### config.mk
export PLATFORM = ihp-sg13g2
export DESIGN_NAME = jtldtest_verify
export DESIGN_NICKNAME = d
export VERILOG_FILES = /design/src/rtl/jtldtest_pkg.sv /design/src/rtl/jtldtest_errlog.sv /design/src/rtl/jtldtest_verify.sv
export SDC_FILE = /design/constraint.sdc
export NUM_CORES = 1
export LEC_CHECK = 0
export ABC_AREA = 1
export BUFFER_PORTS_ARGS = -buffer_cell sg13g2_buf_2
export CAP_MARGIN = 15
export CORE_MARGIN = 20
export CORE_UTILIZATION = 37
export CTS_CLUSTER_SIZE = 5
export DETAILED_ROUTE_END_ITERATION = 8
export SLEW_MARGIN = 40
export SYNTH_ARGS = -nofsm -noshare
export SYNTH_HDL_FRONTEND = slang
export SYNTH_SLANG_ARGS = --single-unit
### constraint.sdc
create_clock -name clk -period 3.7 [get_ports clk]
set_input_delay 0.185 -clock clk [delete_from_list [all_inputs] [get_ports clk]]
set_output_delay 0.185 -clock clk [all_outputs]
set_load 0.01 [all_outputs]
### src/rtl/jtldtest_pkg.sv
// Shared types and constants for the ldtest two-pass download verifier.
package jtldtest_pkg;

   // Read/compare FSM encoding
   typedef enum logic [1:0] {
      V_IDLE = 2'd0,
      V_REQ  = 2'd1,
      V_WAIT = 2'd2,
      V_CMP  = 2'd3
   } vstate_t;

   // Byte lane carried by even addresses in a 16-bit SDRAM word
   localparam bit SWAB_HI_EVEN = 1'b1;
   localparam bit SWAB_LO_EVEN = 1'b0;

   // Width of the SDRAM word address port
   localparam int unsigned RD_AW = 22;

   // Bank index width: at least one bit even for a single bank
   function automatic int unsigned calc_baw(input int unsigned banks);
      return (banks <= 2) ? 1 : $clog2(banks);
   endfunction

endpackage

### src/rtl/jtldtest_errlog.sv
// Per-pass error bookkeeping: saturating error count, first-failure log,
// sticky per-bank flags and the end-of-pass verdict.
module jtldtest_errlog
   import jtldtest_pkg::*;
#(
   parameter int unsigned AW    = 25,
   parameter int unsigned BANKS = 4,
   parameter int unsigned BAW   = 2,
   parameter int unsigned ERRW  = 16
) (
   input  logic             clk,
   input  logic             rst,
   input  logic             clr,
   input  logic             cmp_en,
   input  logic             mismatch,
   input  logic             end_pass,
   input  logic [BAW-1:0]   bank,
   input  logic [AW-1:0]    addr,
   input  logic [7:0]       exp_byte,
   input  logic [7:0]       got_byte,
   output logic [BANKS-1:0] bad_ba,
   output logic [ERRW-1:0]  err_cnt,
   output logic [AW-1:0]    first_addr,
   output logic [7:0]       first_exp,
   output logic [7:0]       first_got,
   output logic             pass_done,
   output logic             pass_ok
);

   logic compared;

   // Accumulate compare results; clear at the start of each verify pass
   always_ff @(posedge clk or posedge rst) begin
      if (rst) begin
         bad_ba     <= '0;
         err_cnt    <= '0;
         first_addr <= '0;
         first_exp  <= '0;
         first_got  <= '0;
         compared   <= 1'b0;
         pass_done  <= 1'b0;
         pass_ok    <= 1'b0;
      end else begin
         pass_done <= end_pass;
         if (end_pass)
            pass_ok <= (err_cnt == '0) && compared;
         if (clr) begin
            bad_ba     <= '0;
            err_cnt    <= '0;
            first_addr <= '0;
            first_exp  <= '0;
            first_got  <= '0;
            compared   <= 1'b0;
            pass_ok    <= 1'b0;
         end else if (cmp_en) begin
            compared <= 1'b1;
            if (mismatch) begin
               bad_ba <= bad_ba | (BANKS'(1) << bank);
               if (err_cnt != '1)
                  err_cnt <= err_cnt + ERRW'(1);
               if (err_cnt == '0) begin
                  first_addr <= addr;
                  first_exp  <= exp_byte;
                  first_got  <= got_byte;
               end
            end
         end
      end
   end

endmodule

### src/rtl/jtldtest_verify.sv
// Two-pass SDRAM download verifier: first download is written by the
// external loader, the second is read back and compared byte by byte.
module jtldtest_verify
   import jtldtest_pkg::*;
#(
   parameter int unsigned AW     = 25,
   parameter int unsigned BANKS  = 4,
   parameter int unsigned BA_LSB = 23,
   parameter bit          SWAB   = 1'b1,
   parameter int unsigned ERRW   = 16
) (
   input  logic             clk,
   input  logic             rst,
   input  logic             verify_only,
   input  logic             downloading,
   input  logic [AW-1:0]    ioctl_addr,
   input  logic [7:0]       ioctl_dout,
   input  logic             ioctl_wr,
   output logic             ioctl_wait,
   output logic             do_dwn,
   output logic             phase,
   output logic             refresh_en,
   output logic [BANKS-1:0] ba_rd,
   output logic [21:0]      rd_addr,
   input  logic [BANKS-1:0] ba_ack,
   input  logic [BANKS-1:0] ba_dst,
   input  logic [BANKS-1:0] ba_rdy,
   input  logic [15:0]      data_read,
   output logic [BANKS-1:0] bad_ba,
   output logic [ERRW-1:0]  err_cnt,
   output logic [AW-1:0]    first_addr,
   output logic [7:0]       first_exp,
   output logic [7:0]       first_got,
   output logic             pass_done,
   output logic             pass_ok,
   output logic             overrun
);

   localparam int unsigned BAW = calc_baw(BANKS);
   localparam int unsigned UW  = AW - BA_LSB;
   localparam int unsigned WW  = BA_LSB - 1;

   vstate_t          state, state_nx;
   logic             dl_q, wr_q;
   logic             dl_rise, dl_fall, wr_rise;
   logic             phase_eff, toggle_pend, toggle_evt, pass_end_evt, verify_start;
   logic [UW-1:0]    in_upper;
   logic [BAW-1:0]   in_bank;
   logic [WW-1:0]    in_word;
   logic [BANKS-1:0] in_sel, lat_sel;
   logic             in_range, accept, hit;
   logic [AW-1:0]    lat_addr;
   logic [7:0]       lat_dout;
   logic [BAW-1:0]   lat_bank;
   logic [15:0]      cache_data;
   logic [WW-1:0]    cache_word;
   logic [BAW-1:0]   cache_bank;
   logic             cache_vld;
   logic             lane_hi, mismatch;
   logic [7:0]       got_byte;
   logic [BANKS-1:0] ba_rd_nx;
   logic [21:0]      rd_addr_nx;
   logic             wait_nx;
   logic             unused_dst;

   // The data-strobe phase is not needed: ba_rdy already marks valid data
   assign unused_dst = ^ba_dst;

   // Edge detectors for the loader handshake
   always_ff @(posedge clk or posedge rst) begin
      if (rst) begin
         dl_q <= 1'b0;
         wr_q <= 1'b0;
      end else begin
         dl_q <= downloading;
         wr_q <= ioctl_wr;
      end
   end

   assign dl_rise = downloading & ~dl_q;
   assign dl_fall = ~downloading & dl_q;
   assign wr_rise = ioctl_wr & ~wr_q;

   assign phase_eff    = phase | verify_only;
   assign toggle_evt   = (dl_fall | toggle_pend) & (state == V_IDLE);
   assign pass_end_evt = toggle_evt & phase_eff;
   assign verify_start = dl_rise & phase_eff;
   assign do_dwn       = downloading & ~phase_eff;
   assign refresh_en   = ~downloading;

   // Pass phase; a download ending mid-compare defers the toggle to idle
   always_ff @(posedge clk or posedge rst) begin
      if (rst) begin
         phase       <= 1'b0;
         toggle_pend <= 1'b0;
      end else begin
         if (toggle_evt)
            toggle_pend <= 1'b0;
         else if (dl_fall)
            toggle_pend <= 1'b1;
         if (verify_only)
            phase <= 1'b1;
         else if (toggle_evt)
            phase <= ~phase;
      end
   end

   // Incoming byte decode: bank, word address and cache lookup
   assign in_upper = ioctl_addr[AW-1:BA_LSB];
   assign in_range = 32'(in_upper) < BANKS;
   assign in_bank  = in_upper[BAW-1:0];
   assign in_word  = ioctl_addr[BA_LSB-1:1];
   assign in_sel   = BANKS'(1) << in_bank;
   assign lat_sel  = BANKS'(1) << lat_bank;
   assign accept   = wr_rise & downloading & phase_eff & in_range;
   assign hit      = cache_vld & (cache_word == in_word) & (cache_bank == in_bank);

   // FSM state register
   always_ff @(posedge clk or posedge rst) begin
      if (rst) state <= V_IDLE;
      else     state <= state_nx;
   end

   // FSM next-state logic
   always_comb begin
      state_nx = state;
      unique case (state)
         V_IDLE:  if (accept) state_nx = hit ? V_CMP : V_REQ;
         V_REQ:   if (|(ba_ack & lat_sel)) state_nx = V_WAIT;
         V_WAIT:  if (|(ba_rdy & lat_sel)) state_nx = V_CMP;
         V_CMP:   state_nx = V_IDLE;
         default: state_nx = V_IDLE;
      endcase
   end

   // FSM outputs, computed one cycle ahead so the ports come from flops
   always_comb begin
      ba_rd_nx   = '0;
      rd_addr_nx = rd_addr;
      wait_nx    = (state_nx != V_IDLE);
      if (state_nx == V_REQ)
         ba_rd_nx = (state == V_IDLE) ? in_sel : lat_sel;
      if ((state == V_IDLE) && (state_nx == V_REQ))
         rd_addr_nx = 22'(in_word);
   end

   // Output flops, latched request, one-word cache and overrun flag
   always_ff @(posedge clk or posedge rst) begin
      if (rst) begin
         ba_rd      <= '0;
         rd_addr    <= '0;
         ioctl_wait <= 1'b0;
         lat_addr   <= '0;
         lat_dout   <= '0;
         lat_bank   <= '0;
         cache_data <= '0;
         cache_word <= '0;
         cache_bank <= '0;
         cache_vld  <= 1'b0;
         overrun    <= 1'b0;
      end else begin
         ba_rd      <= ba_rd_nx;
         rd_addr    <= rd_addr_nx;
         ioctl_wait <= wait_nx;
         if ((state == V_IDLE) && accept) begin
            lat_addr <= ioctl_addr;
            lat_dout <= ioctl_dout;
            lat_bank <= in_bank;
         end
         if ((state == V_WAIT) && |(ba_rdy & lat_sel)) begin
            cache_data <= data_read;
            cache_word <= lat_addr[BA_LSB-1:1];
            cache_bank <= lat_bank;
            cache_vld  <= 1'b1;
         end
         if (verify_start) begin
            cache_vld <= 1'b0;
            overrun   <= 1'b0;
         end else if (wr_rise & ioctl_wait) begin
            overrun <= 1'b1;
         end
      end
   end

   // Byte-lane select and compare against the latched loader byte
   assign lane_hi  = (SWAB == SWAB_HI_EVEN) ? ~lat_addr[0] : lat_addr[0];
   assign got_byte = lane_hi ? cache_data[15:8] : cache_data[7:0];
   assign mismatch = (got_byte != lat_dout);

   jtldtest_errlog #(
      .AW    (AW),
      .BANKS (BANKS),
      .BAW   (BAW),
      .ERRW  (ERRW)
   ) u_errlog (
      .clk        (clk),
      .rst        (rst),
      .clr        (verify_start),
      .cmp_en     (state == V_CMP),
      .mismatch   (mismatch),
      .end_pass   (pass_end_evt),
      .bank       (lat_bank),
      .addr       (lat_addr),
      .exp_byte   (lat_dout),
      .got_byte   (got_byte),
      .bad_ba     (bad_ba),
      .err_cnt    (err_cnt),
      .first_addr (first_addr),
      .first_exp  (first_exp),
      .first_got  (first_got),
      .pass_done  (pass_done),
      .pass_ok    (pass_ok)
   );

endmodule

==> results of run 1 <==
-- sequential cells by signal, summed over array words and instances (netlist names), 2 cells and up --
signal	cells
u_errlog.first_exp	8
u_errlog.bad_ba	4
u_errlog.err_cnt	16
lat_addr	25
cache_data	16
state	2
ba_rd	4
u_errlog.first_got	8
cache_bank	2
lat_dout	8
rd_addr	22
u_errlog.first_addr	25
cache_word	22
-- through the flow --
| step | cell area, um2 | power (mW) |
|---|---|---|
| 2_1_floorplan | 14200 | 4.63 |
| 3_3_place_gp | 15700 | 5.11 |
| 3_5_place_dp | 15700 | 5.16 |
| 4_1_cts | 17700 | 7.10 |
| 5_1_grt | 17900 | 7.43 |
| 6_report | 17900 | 7.07 |
-- final cells by class --
cell class	instances	area, um2
clock buffer	49	1500
clock inverter	12	65.3
fill	2173	19800
inverter	96	526
multi-input combinational	533	4760
sequential	172	8430
timing repair buffer	268	2570
-- where the power goes --
part	switching [mW]	internal [mW]
clock	0.621	1.29
combinational	0.883	0.613
sequential	0.252	3.41
total	1.76	5.31
-- kinds of logic after synthesis --
logic type	share of synthesized area (%)
compound gates	9.01
xor+xnor	1.54
buf+inv	6.83
flops	59.5
mux	1.92
simple gates	21.2
-- worst reg2reg max path: cells and delay by family (launching register included) --
family          cells  stage delay [ps]
compound gates      1              130
flops               1              220
simple gates        7             1020
buf+inv             4              770
-- cells in the final DEF, fill, tap and decap left out, drive strengths merged --
cell type    netlist  final
nor2              56     56
nor2b              3      3
nor3              23     23
or2                1      1
and2               7      7
a21oi             45     45
o21ai             83     83
dlygate4sd3        0     38
a22oi             10     10
xor2               4      4
nand2b             9      9
dfrbpq           172    172
inv               96    108
mux2              15     15
xnor2             11     11
nand2            198    198
buf               39    279
nand4              9      9
nor4               6      6
nand3             53     53
-- layer usage --
metal	vias to the layer above	routed length, um	GRT usage [%]
Metal1	3436	-	-
Metal2	2958	16300	17.5
Metal3	33	14200	12.0
Metal4	0	138	0
Metal5	-	0	0
-- worst paths after layout --
check	startpoint	endpoint	cells past startpoint
max	lat_addr[23]	rd_addr[2]	12
min in group asynchronous	rst	rd_addr[16]	2
min reg2reg	u_errlog.bad_ba[2]	u_errlog.bad_ba[2]	2
min	ioctl_addr[16]	rd_addr[15]	3
max reg2reg	lat_addr[23]	rd_addr[2]	12
max in group asynchronous	rst	cache_word[3]	6
==> metrics, run 1 <==
setup slack at placement=1410 ps; DRT iter0 DRCs=237; Worst Path Required=3950 ps; critical setup path kind=register to register; Max transition margin=87.2%; sequential element share of the synthesized area=59.5%; CTS tree=done; Final Util=47.4%; Fin Setup TNS=0 ps; Critical Path AT=2510 ps; Worst Max-Slew Pin Slew=320 ps; CP peak stage delay=300 ps; Warnings, synthesis=1; Post-CTS Repair Setup Buffers=0; dominant synthesized flop cell=dfrbpq_1; VDD IR max=8.30 mV; Num CTS Buffers=49; n_taps=0; Die ar.=55,500 um2; DR WL/cell=27.0 um; fin crit share=61.0%; Fin. Hold Viols=0; Static Leakage=1360 nW; worst-path fanout max=8; Synth Register Bits=172; hpwl dp=23,300 um; Vias=6,427; drt total wl=30,600 um; Max Cap Viol=0; antenna violations before repair=0; CTS Buffer Depth=3; worst setup margin=1440 ps; max-fanout violation count=1; fmax=0.443 GHz; placed insts=1,031; Die Y=236 um; Yosys top cell area share=59.5%; I/O Buffers=155; Period minus WS final=2260 ps; Pre-Repair DR Iteration Count=4; violated checks=max-fanout violations; clock sink count=172; top cells by count, synth=nand2_1, dfrbpq_1, inv_1; Die X=236 um; CP Launch Type=register; GRT Util Overall=7.23%; largest net degree at the start of global routing=17; clock latency at the later pin of the worst-skew pair=380 ps; Max H-tree Level=5; delay-heaviest family, CP=simple AND/OR/NAND/NOR gates; final setup vio count=0; I/O Pins=160; row count=51; Non-Filler Instances=1,130; Yosys cell types=28; synthesized area=14,200 um2; vias in the first global route=6,656; CP bufs+invs=4; Cell Chain, Critical Path=inv_1, nor2_1, a22oi_1, nand2_1, nand2_1, nand3_1, nor2b_1, buf_1, buf_1, buf_1, nand3_1, nand2_1; Hold Buf Count CTS=30; share of post-route cells with drive strength above 1=20.9%; P per Cell Area=396 nW/um2; P&R area growth vs syn=26.1%; Hold Crit Class=primary input to register; RSZ-0062 raised after global routing=no; Worst Clk Skew=13.9 ps; Reg clk slew, reported paths=30 ps; status=finished with violations; Mapped Cells=840; CP max-delay cell=nor2b_1; root buf cell=buf_8; Crit. End Element=register; r2r setup slk=1440 ps; Hold WS=19.4 ps; max-slew violations=0; antenna viol nets, final=0; Gates resized, CTS repair=0; Initial Utilization=37.6%; grt total ovfl=0; most common cell in the synthesized netlist=nand2_1; # DRC=0; first-pass GRT wire length=46,000 um; vias per cell=5.69; Area contributors post-synth=dfrbpq_1, nand2_1, o21ai_1; Syn Area/Cell=16.9 um2; core area=37,700 um2; Yosys top cell by area=dfrbpq_1; nets@finish=1,186; ant diodes=0; syn_nets=906; RD Place Congestion=0.514
(Power assumes the default switching activity.)
==> run 2, diff against run 1 <==
- clock period: 3.7 -> 2.1 ns (I/O delays scaled with it)
==> metrics, run 2 (synthesis gave the netlist of run 1 again) <==
status=finished with violations; violated checks=max-fanout violations; drt total wl=30,600 um; I/O Buffers=155; worst-path fanout max=8; Final Util=48.6%; most frequent cells in the layout=nand2_1, dfrbpq_1, buf_2; sw frac=24.6%; Psw=3.08 mW; Seq pwr share=51.6%; root buf cell=buf_8; Hold Crit Class=primary input to register; Reg clk slew, reported paths=30 ps; antenna violations before repair=0; max-slew violations=0; fmax=0.536 GHz; cell internal pwr=9.41 mW; r2r setup slk=230 ps; GRT Util Overall=7.33%; nets@finish=1,222; biggest regs=lat_addr (25), u_errlog.first_addr (25); Initial Utilization=37.6%; VDD IR max=8.31 mV; total power=12.5 mW; final setup vio count=0; Max transition margin=88.2%; delay-heaviest family, CP=simple AND/OR/NAND/NOR gates; CP peak stage delay=230 ps; CP bufs+invs=4; row count=51; fillcell total=2,151; Crit. End Element=register; P&R area growth vs syn=29.3%; DRT iter0 DRCs=237; largest net degree at the start of global routing=17; # DRC=0; logic gate share of total power=21.5%; n_taps=0; Fin Setup TNS=0 ps; RSZ-0062 raised after global routing=no; clock power share=26.9%; ant diodes=0; Gates resized, CTS repair=0; CP Launch Type=register; Worst Path Required=2360 ps; CP max-delay cell=buf_1; critical setup path kind=register to register; most common cell after layout, fill and taps aside=nand2_1; first-pass GRT wire length=46,600 um; I/O Pins=160; fin crit share=88.8%; Fin. Hold Viols=0; Num CTS Buffers=49; clock latency at the later pin of the worst-skew pair=380 ps; Critical Path AT=2120 ps; Metal2 WL=16,200 um; Worst Clk Skew=10.2 ps; Cell Chain, Critical Path=inv_1, a21oi_1, nand4_1, buf_4, nor4_1, nand4_1, nand2_1, nor2b_1, buf_1, buf_1, nand3_1, nand2_1; RD Place Congestion=0.518; share of post-route cells with drive strength above 1=21.7%; Pre-Repair DR Iteration Count=4; Multi-input gate area=4760 um2; core area=37,700 um2; Die Y=236 um; Period minus WS final=1870 ps; Vias=6,461; hpwl dp=23,500 um; CTS Buffer Depth=3; DR WL Metal3=14,100 um; vias per cell=5.54; Max H-tree Level=5; clock sink count=172; Worst Max-Slew Pin Slew=295 ps; P per Cell Area=683 nW/um2; DR WL/cell=26.3 um; Die X=236 um; Die ar.=55,500 um2; grt total ovfl=0; max-fanout violation count=1; Static Leakage=1340 nW; CTS tree=done; sequential cell area=8430 um2; vias in the first global route=6,744; Routed Metal4 length=328 um; antenna viol nets, final=0; Max Cap Viol=0
## run 2: cell count changes in the layout (fill, tap and decap cells not counted)
cell,before,now
buf_1,75,81
inv_1,106,105
buf_4,0,2
inv_2,2,3
buf_2,155,168
buf_8,33,34
dlygate4sd3_1,38,52
## run 2: what timing repair did
action | CTS | global route
hold buffers | 52 | 0
endpoints found under the setup margin | 0 | 3
setup buffers | 0 | 1
endpoints found under the hold margin | 78 | 0
## run 2: metrics by stage
step,hold slack (ps),instances,instance area [um2],setup slack (ps)
floorplan,137,840,14200,299
global placement,204,1052,15900,209
detailed placement,206,1052,15900,166
CTS,96.3,1165,18300,166
global route,111,1166,18300,14.1
finish,110,1166,18300,235
## run 2: path summary, 6_finish.rpt
kind	depth (start not counted)	startpoint	endpoint
setup / recovery	12	phase	rd_addr[8]
min in group asynchronous	3	rst	lat_addr[23]
hold reg to reg	2	rd_addr[6]	rd_addr[6]
hold / removal	5	ba_rdy[3]	state[0]
max in group asynchronous	5	rst	cache_data[3]
setup reg to reg	12	phase	rd_addr[8]
## run 2: cell type report
| cell class | count | area share, % |
|---|---|---|
| repair buffers | 304 | 16.5 |
| flip-flops and latches | 172 | 46.0 |
| clock inverters | 12 | 0.357 |
| clock buffers | 49 | 8.22 |
| multi-input cells | 533 | 26.0 |
| inverters | 96 | 2.89 |
## run 2: layer usage
| layer | vias to the layer above | part of all wire, % | global-route usage (%) |
|---|---|---|---|
| Metal1 | 3502 | - | - |
| Metal2 | 2893 | 53 | 17.9 |
| Metal3 | 66 | 46 | 12.1 |
| Metal4 | 0 | 1.1 | 0 |
| Metal5 | - | 0 | 0 |
## run 2: worst reg2reg max path, stage by stage (launching register included)
cell	delay, ps
dfrbpq_1	220
inv_1	80
a21oi_1	140
nand4_1	140
buf_4	120
nor4_1	120
nand4_1	210
nand2_1	90
nor2b_1	80
buf_1	240
buf_1	200
nand3_1	60
nand2_1	60
## run 2: power by group through the flow
stage	Combinational (mW)	Sequential (mW)	Clock [mW]
after floorplan	1.65	6.48	0
after global placement	2.58	6.47	0
after detailed placement	2.63	6.49	0
after CTS	2.71	6.45	3.40
after global routing	3.04	6.53	3.54
final	2.69	6.45	3.36
==> run 3, diff against run 2 <==
- SETUP_SLACK_MARGIN: default -> 0.5
==> metrics, run 3 (synthesis gave the netlist of run 1 again) <==
clock sink count=172; n_taps=0; logic gate share of total power=24.6%; Vias=6,860; Static Leakage=1300 nW; I/O Pins=160; fmax=0.567 GHz; ant diodes=0; Hold Crit Class=primary input to register; worst-path fanout max=3; P&R area growth vs syn=36.6%; row count=51; RSZ-0062 raised after global routing=yes; Critical Path AT=2010 ps; first-pass GRT wire length=48,900 um; clock latency at the later pin of the worst-skew pair=370 ps; CP peak stage delay=190 ps; status=finished with violations; most frequent cells in the layout=buf_2, dfrbpq_1, nand2_1; RD Place Congestion=0.518; CP bufs+invs=18; CTS tree=done; CTS Buffer Depth=3; Fin. Hold Viols=0; share of post-route cells with drive strength above 1=26.2%; Seq pwr share=49.5%; sw frac=25.3%; Reg clk slew, reported paths=30 ps; Period minus WS final=1760 ps; grt total ovfl=0; Num CTS Buffers=49; final setup vio count=0; fillcell total=2,097; Die ar.=55,500 um2; worst setup margin=336 ps; nets@finish=1,293; antenna viol nets, final=0; Worst Path Required=2350 ps; vias per cell=5.55; Max H-tree Level=5; Final Util=51.3%; core area=37,700 um2; antenna violations before repair=0; Area after DPL=15,800 um2; clock power share=25.9%; Max Cap Viol=0; I/O Buffers=155; max-fanout violation count=1; most common cell after layout, fill and taps aside=buf_2; biggest regs=lat_addr (25), u_errlog.first_addr (25); Max transition margin=87.6%; Worst path most repeated cell=buf_1; hpwl dp=23,300 um; CP max-delay cell=dfrbpq_2; delay-heaviest family, CP=buffers and inverters; Initial Utilization=37.6%; vias in the first global route=7,058; CP Launch Type=register; # DRC=0; cell internal pwr=9.77 mW; DRT iter0 DRCs=286; P per Cell Area=677 nW/um2; Final Cell Area=19,300 um2; GRT Util Overall=7.69%; Die X=236 um; setup slack at placement=207 ps; root buf cell=buf_8; max-slew violations=0; Cell Chain, Critical Path=buf_8, o21ai_1, inv_1, buf_2, buf_1, buf_2, buf_1, buf_2, buf_1, buf_1, buf_1, buf_1, buf_1, buf_1, buf_1, buf_1, buf_1, buf_1, buf_1, o21ai_1; DR WL/cell=26.5 um; Crit. End Element=register; Fin Setup TNS=0 ps; critical setup path kind=register to register; Psw=3.31 mW; fin crit share=84.0%; VDD IR max=10.7 mV; Worst Clk Skew=9.52 ps; Die Y=236 um; largest net degree at the start of global routing=17; drt total wl=32,800 um; Pre-Repair DR Iteration Count=5; Worst Max-Slew Pin Slew=311 ps; violated checks=max-fanout violations
==> run 3: worst paths after layout <==
| kind | depth (start not counted) | end | slack [ps] | start |
|---|---|---|---|---|
| max | 20 | u_errlog.first_got[5] | 340 | lat_addr[0] |
| min | 5 | state[0] | 120 | ba_rdy[2] |
| max reg2reg | 20 | u_errlog.first_got[5] | 340 | lat_addr[0] |
| min reg2reg | 2 | u_errlog.bad_ba[1] | 280 | u_errlog.bad_ba[1] |
| max in group asynchronous | 6 | u_errlog.first_addr[19] | 1080 | rst |
| min in group asynchronous | 3 | u_errlog.err_cnt[12] | 370 | rst |
==> run 3: routing by layer <==
layer	routed length, um	share of wire [%]	vias to the layer above	GRT usage [%]
Metal1	-	-	3649	-
Metal2	17500	53	3096	18.9
Metal3	14700	45	115	12.5
Metal4	596	1.8	0	0
Metal5	0	0	-	0
==> run 3: layout make-up <==
class                   instances  area (um2)  share of cell area, %
flip-flops and latches        172        8440                   43.6
multi-input cells             533        4880                   25.2
repair buffers                375        3890                   20.1
clock buffers                  49        1500                   7.78
inverters                      96         553                   2.86
clock inverters                12        65.3                  0.338
==> run 3: power groups by stage <==
stage	clock, mW	sequential [mW]	combinational (mW)
detailed placement	0	6.49	2.63
global route	3.58	6.56	3.59
global placement	0	6.47	2.58
finish	3.39	6.47	3.22
floorplan	0	6.47	1.65
CTS	3.43	6.46	2.92
==> run 3: metrics by stage <==
step	power, mW	hold slack, ps	std cells
after floorplan	8.12	137	840
after global placement	9.05	205	1047
after detailed placement	9.11	207	1047
after CTS	12.8	93.0	1203
after global routing	13.7	111	1237
final	13.1	118	1237
==> run 3: what timing repair did <==
action	CTS	global route
hold buffers	53	0
cloned	0	0
hold endpoints to repair	80	0
resized for setup	42	61
setup endpoints to repair	103	104
pin swaps	14	23
setup buffers	42	34
==> run 3: worst reg2reg max path, stage delays in order, from the launching register on <==
cell	delay (ps)
dfrbpq_2	190
buf_8	80
o21ai_1	140
inv_1	80
buf_2	100
buf_1	70
buf_2	80
buf_1	70
buf_2	70
buf_1	70
buf_1	60
buf_1	70
buf_1	60
buf_1	60
buf_1	60
buf_1	60
buf_1	60
buf_1	60
buf_1	60
buf_1	70
o21ai_1	70
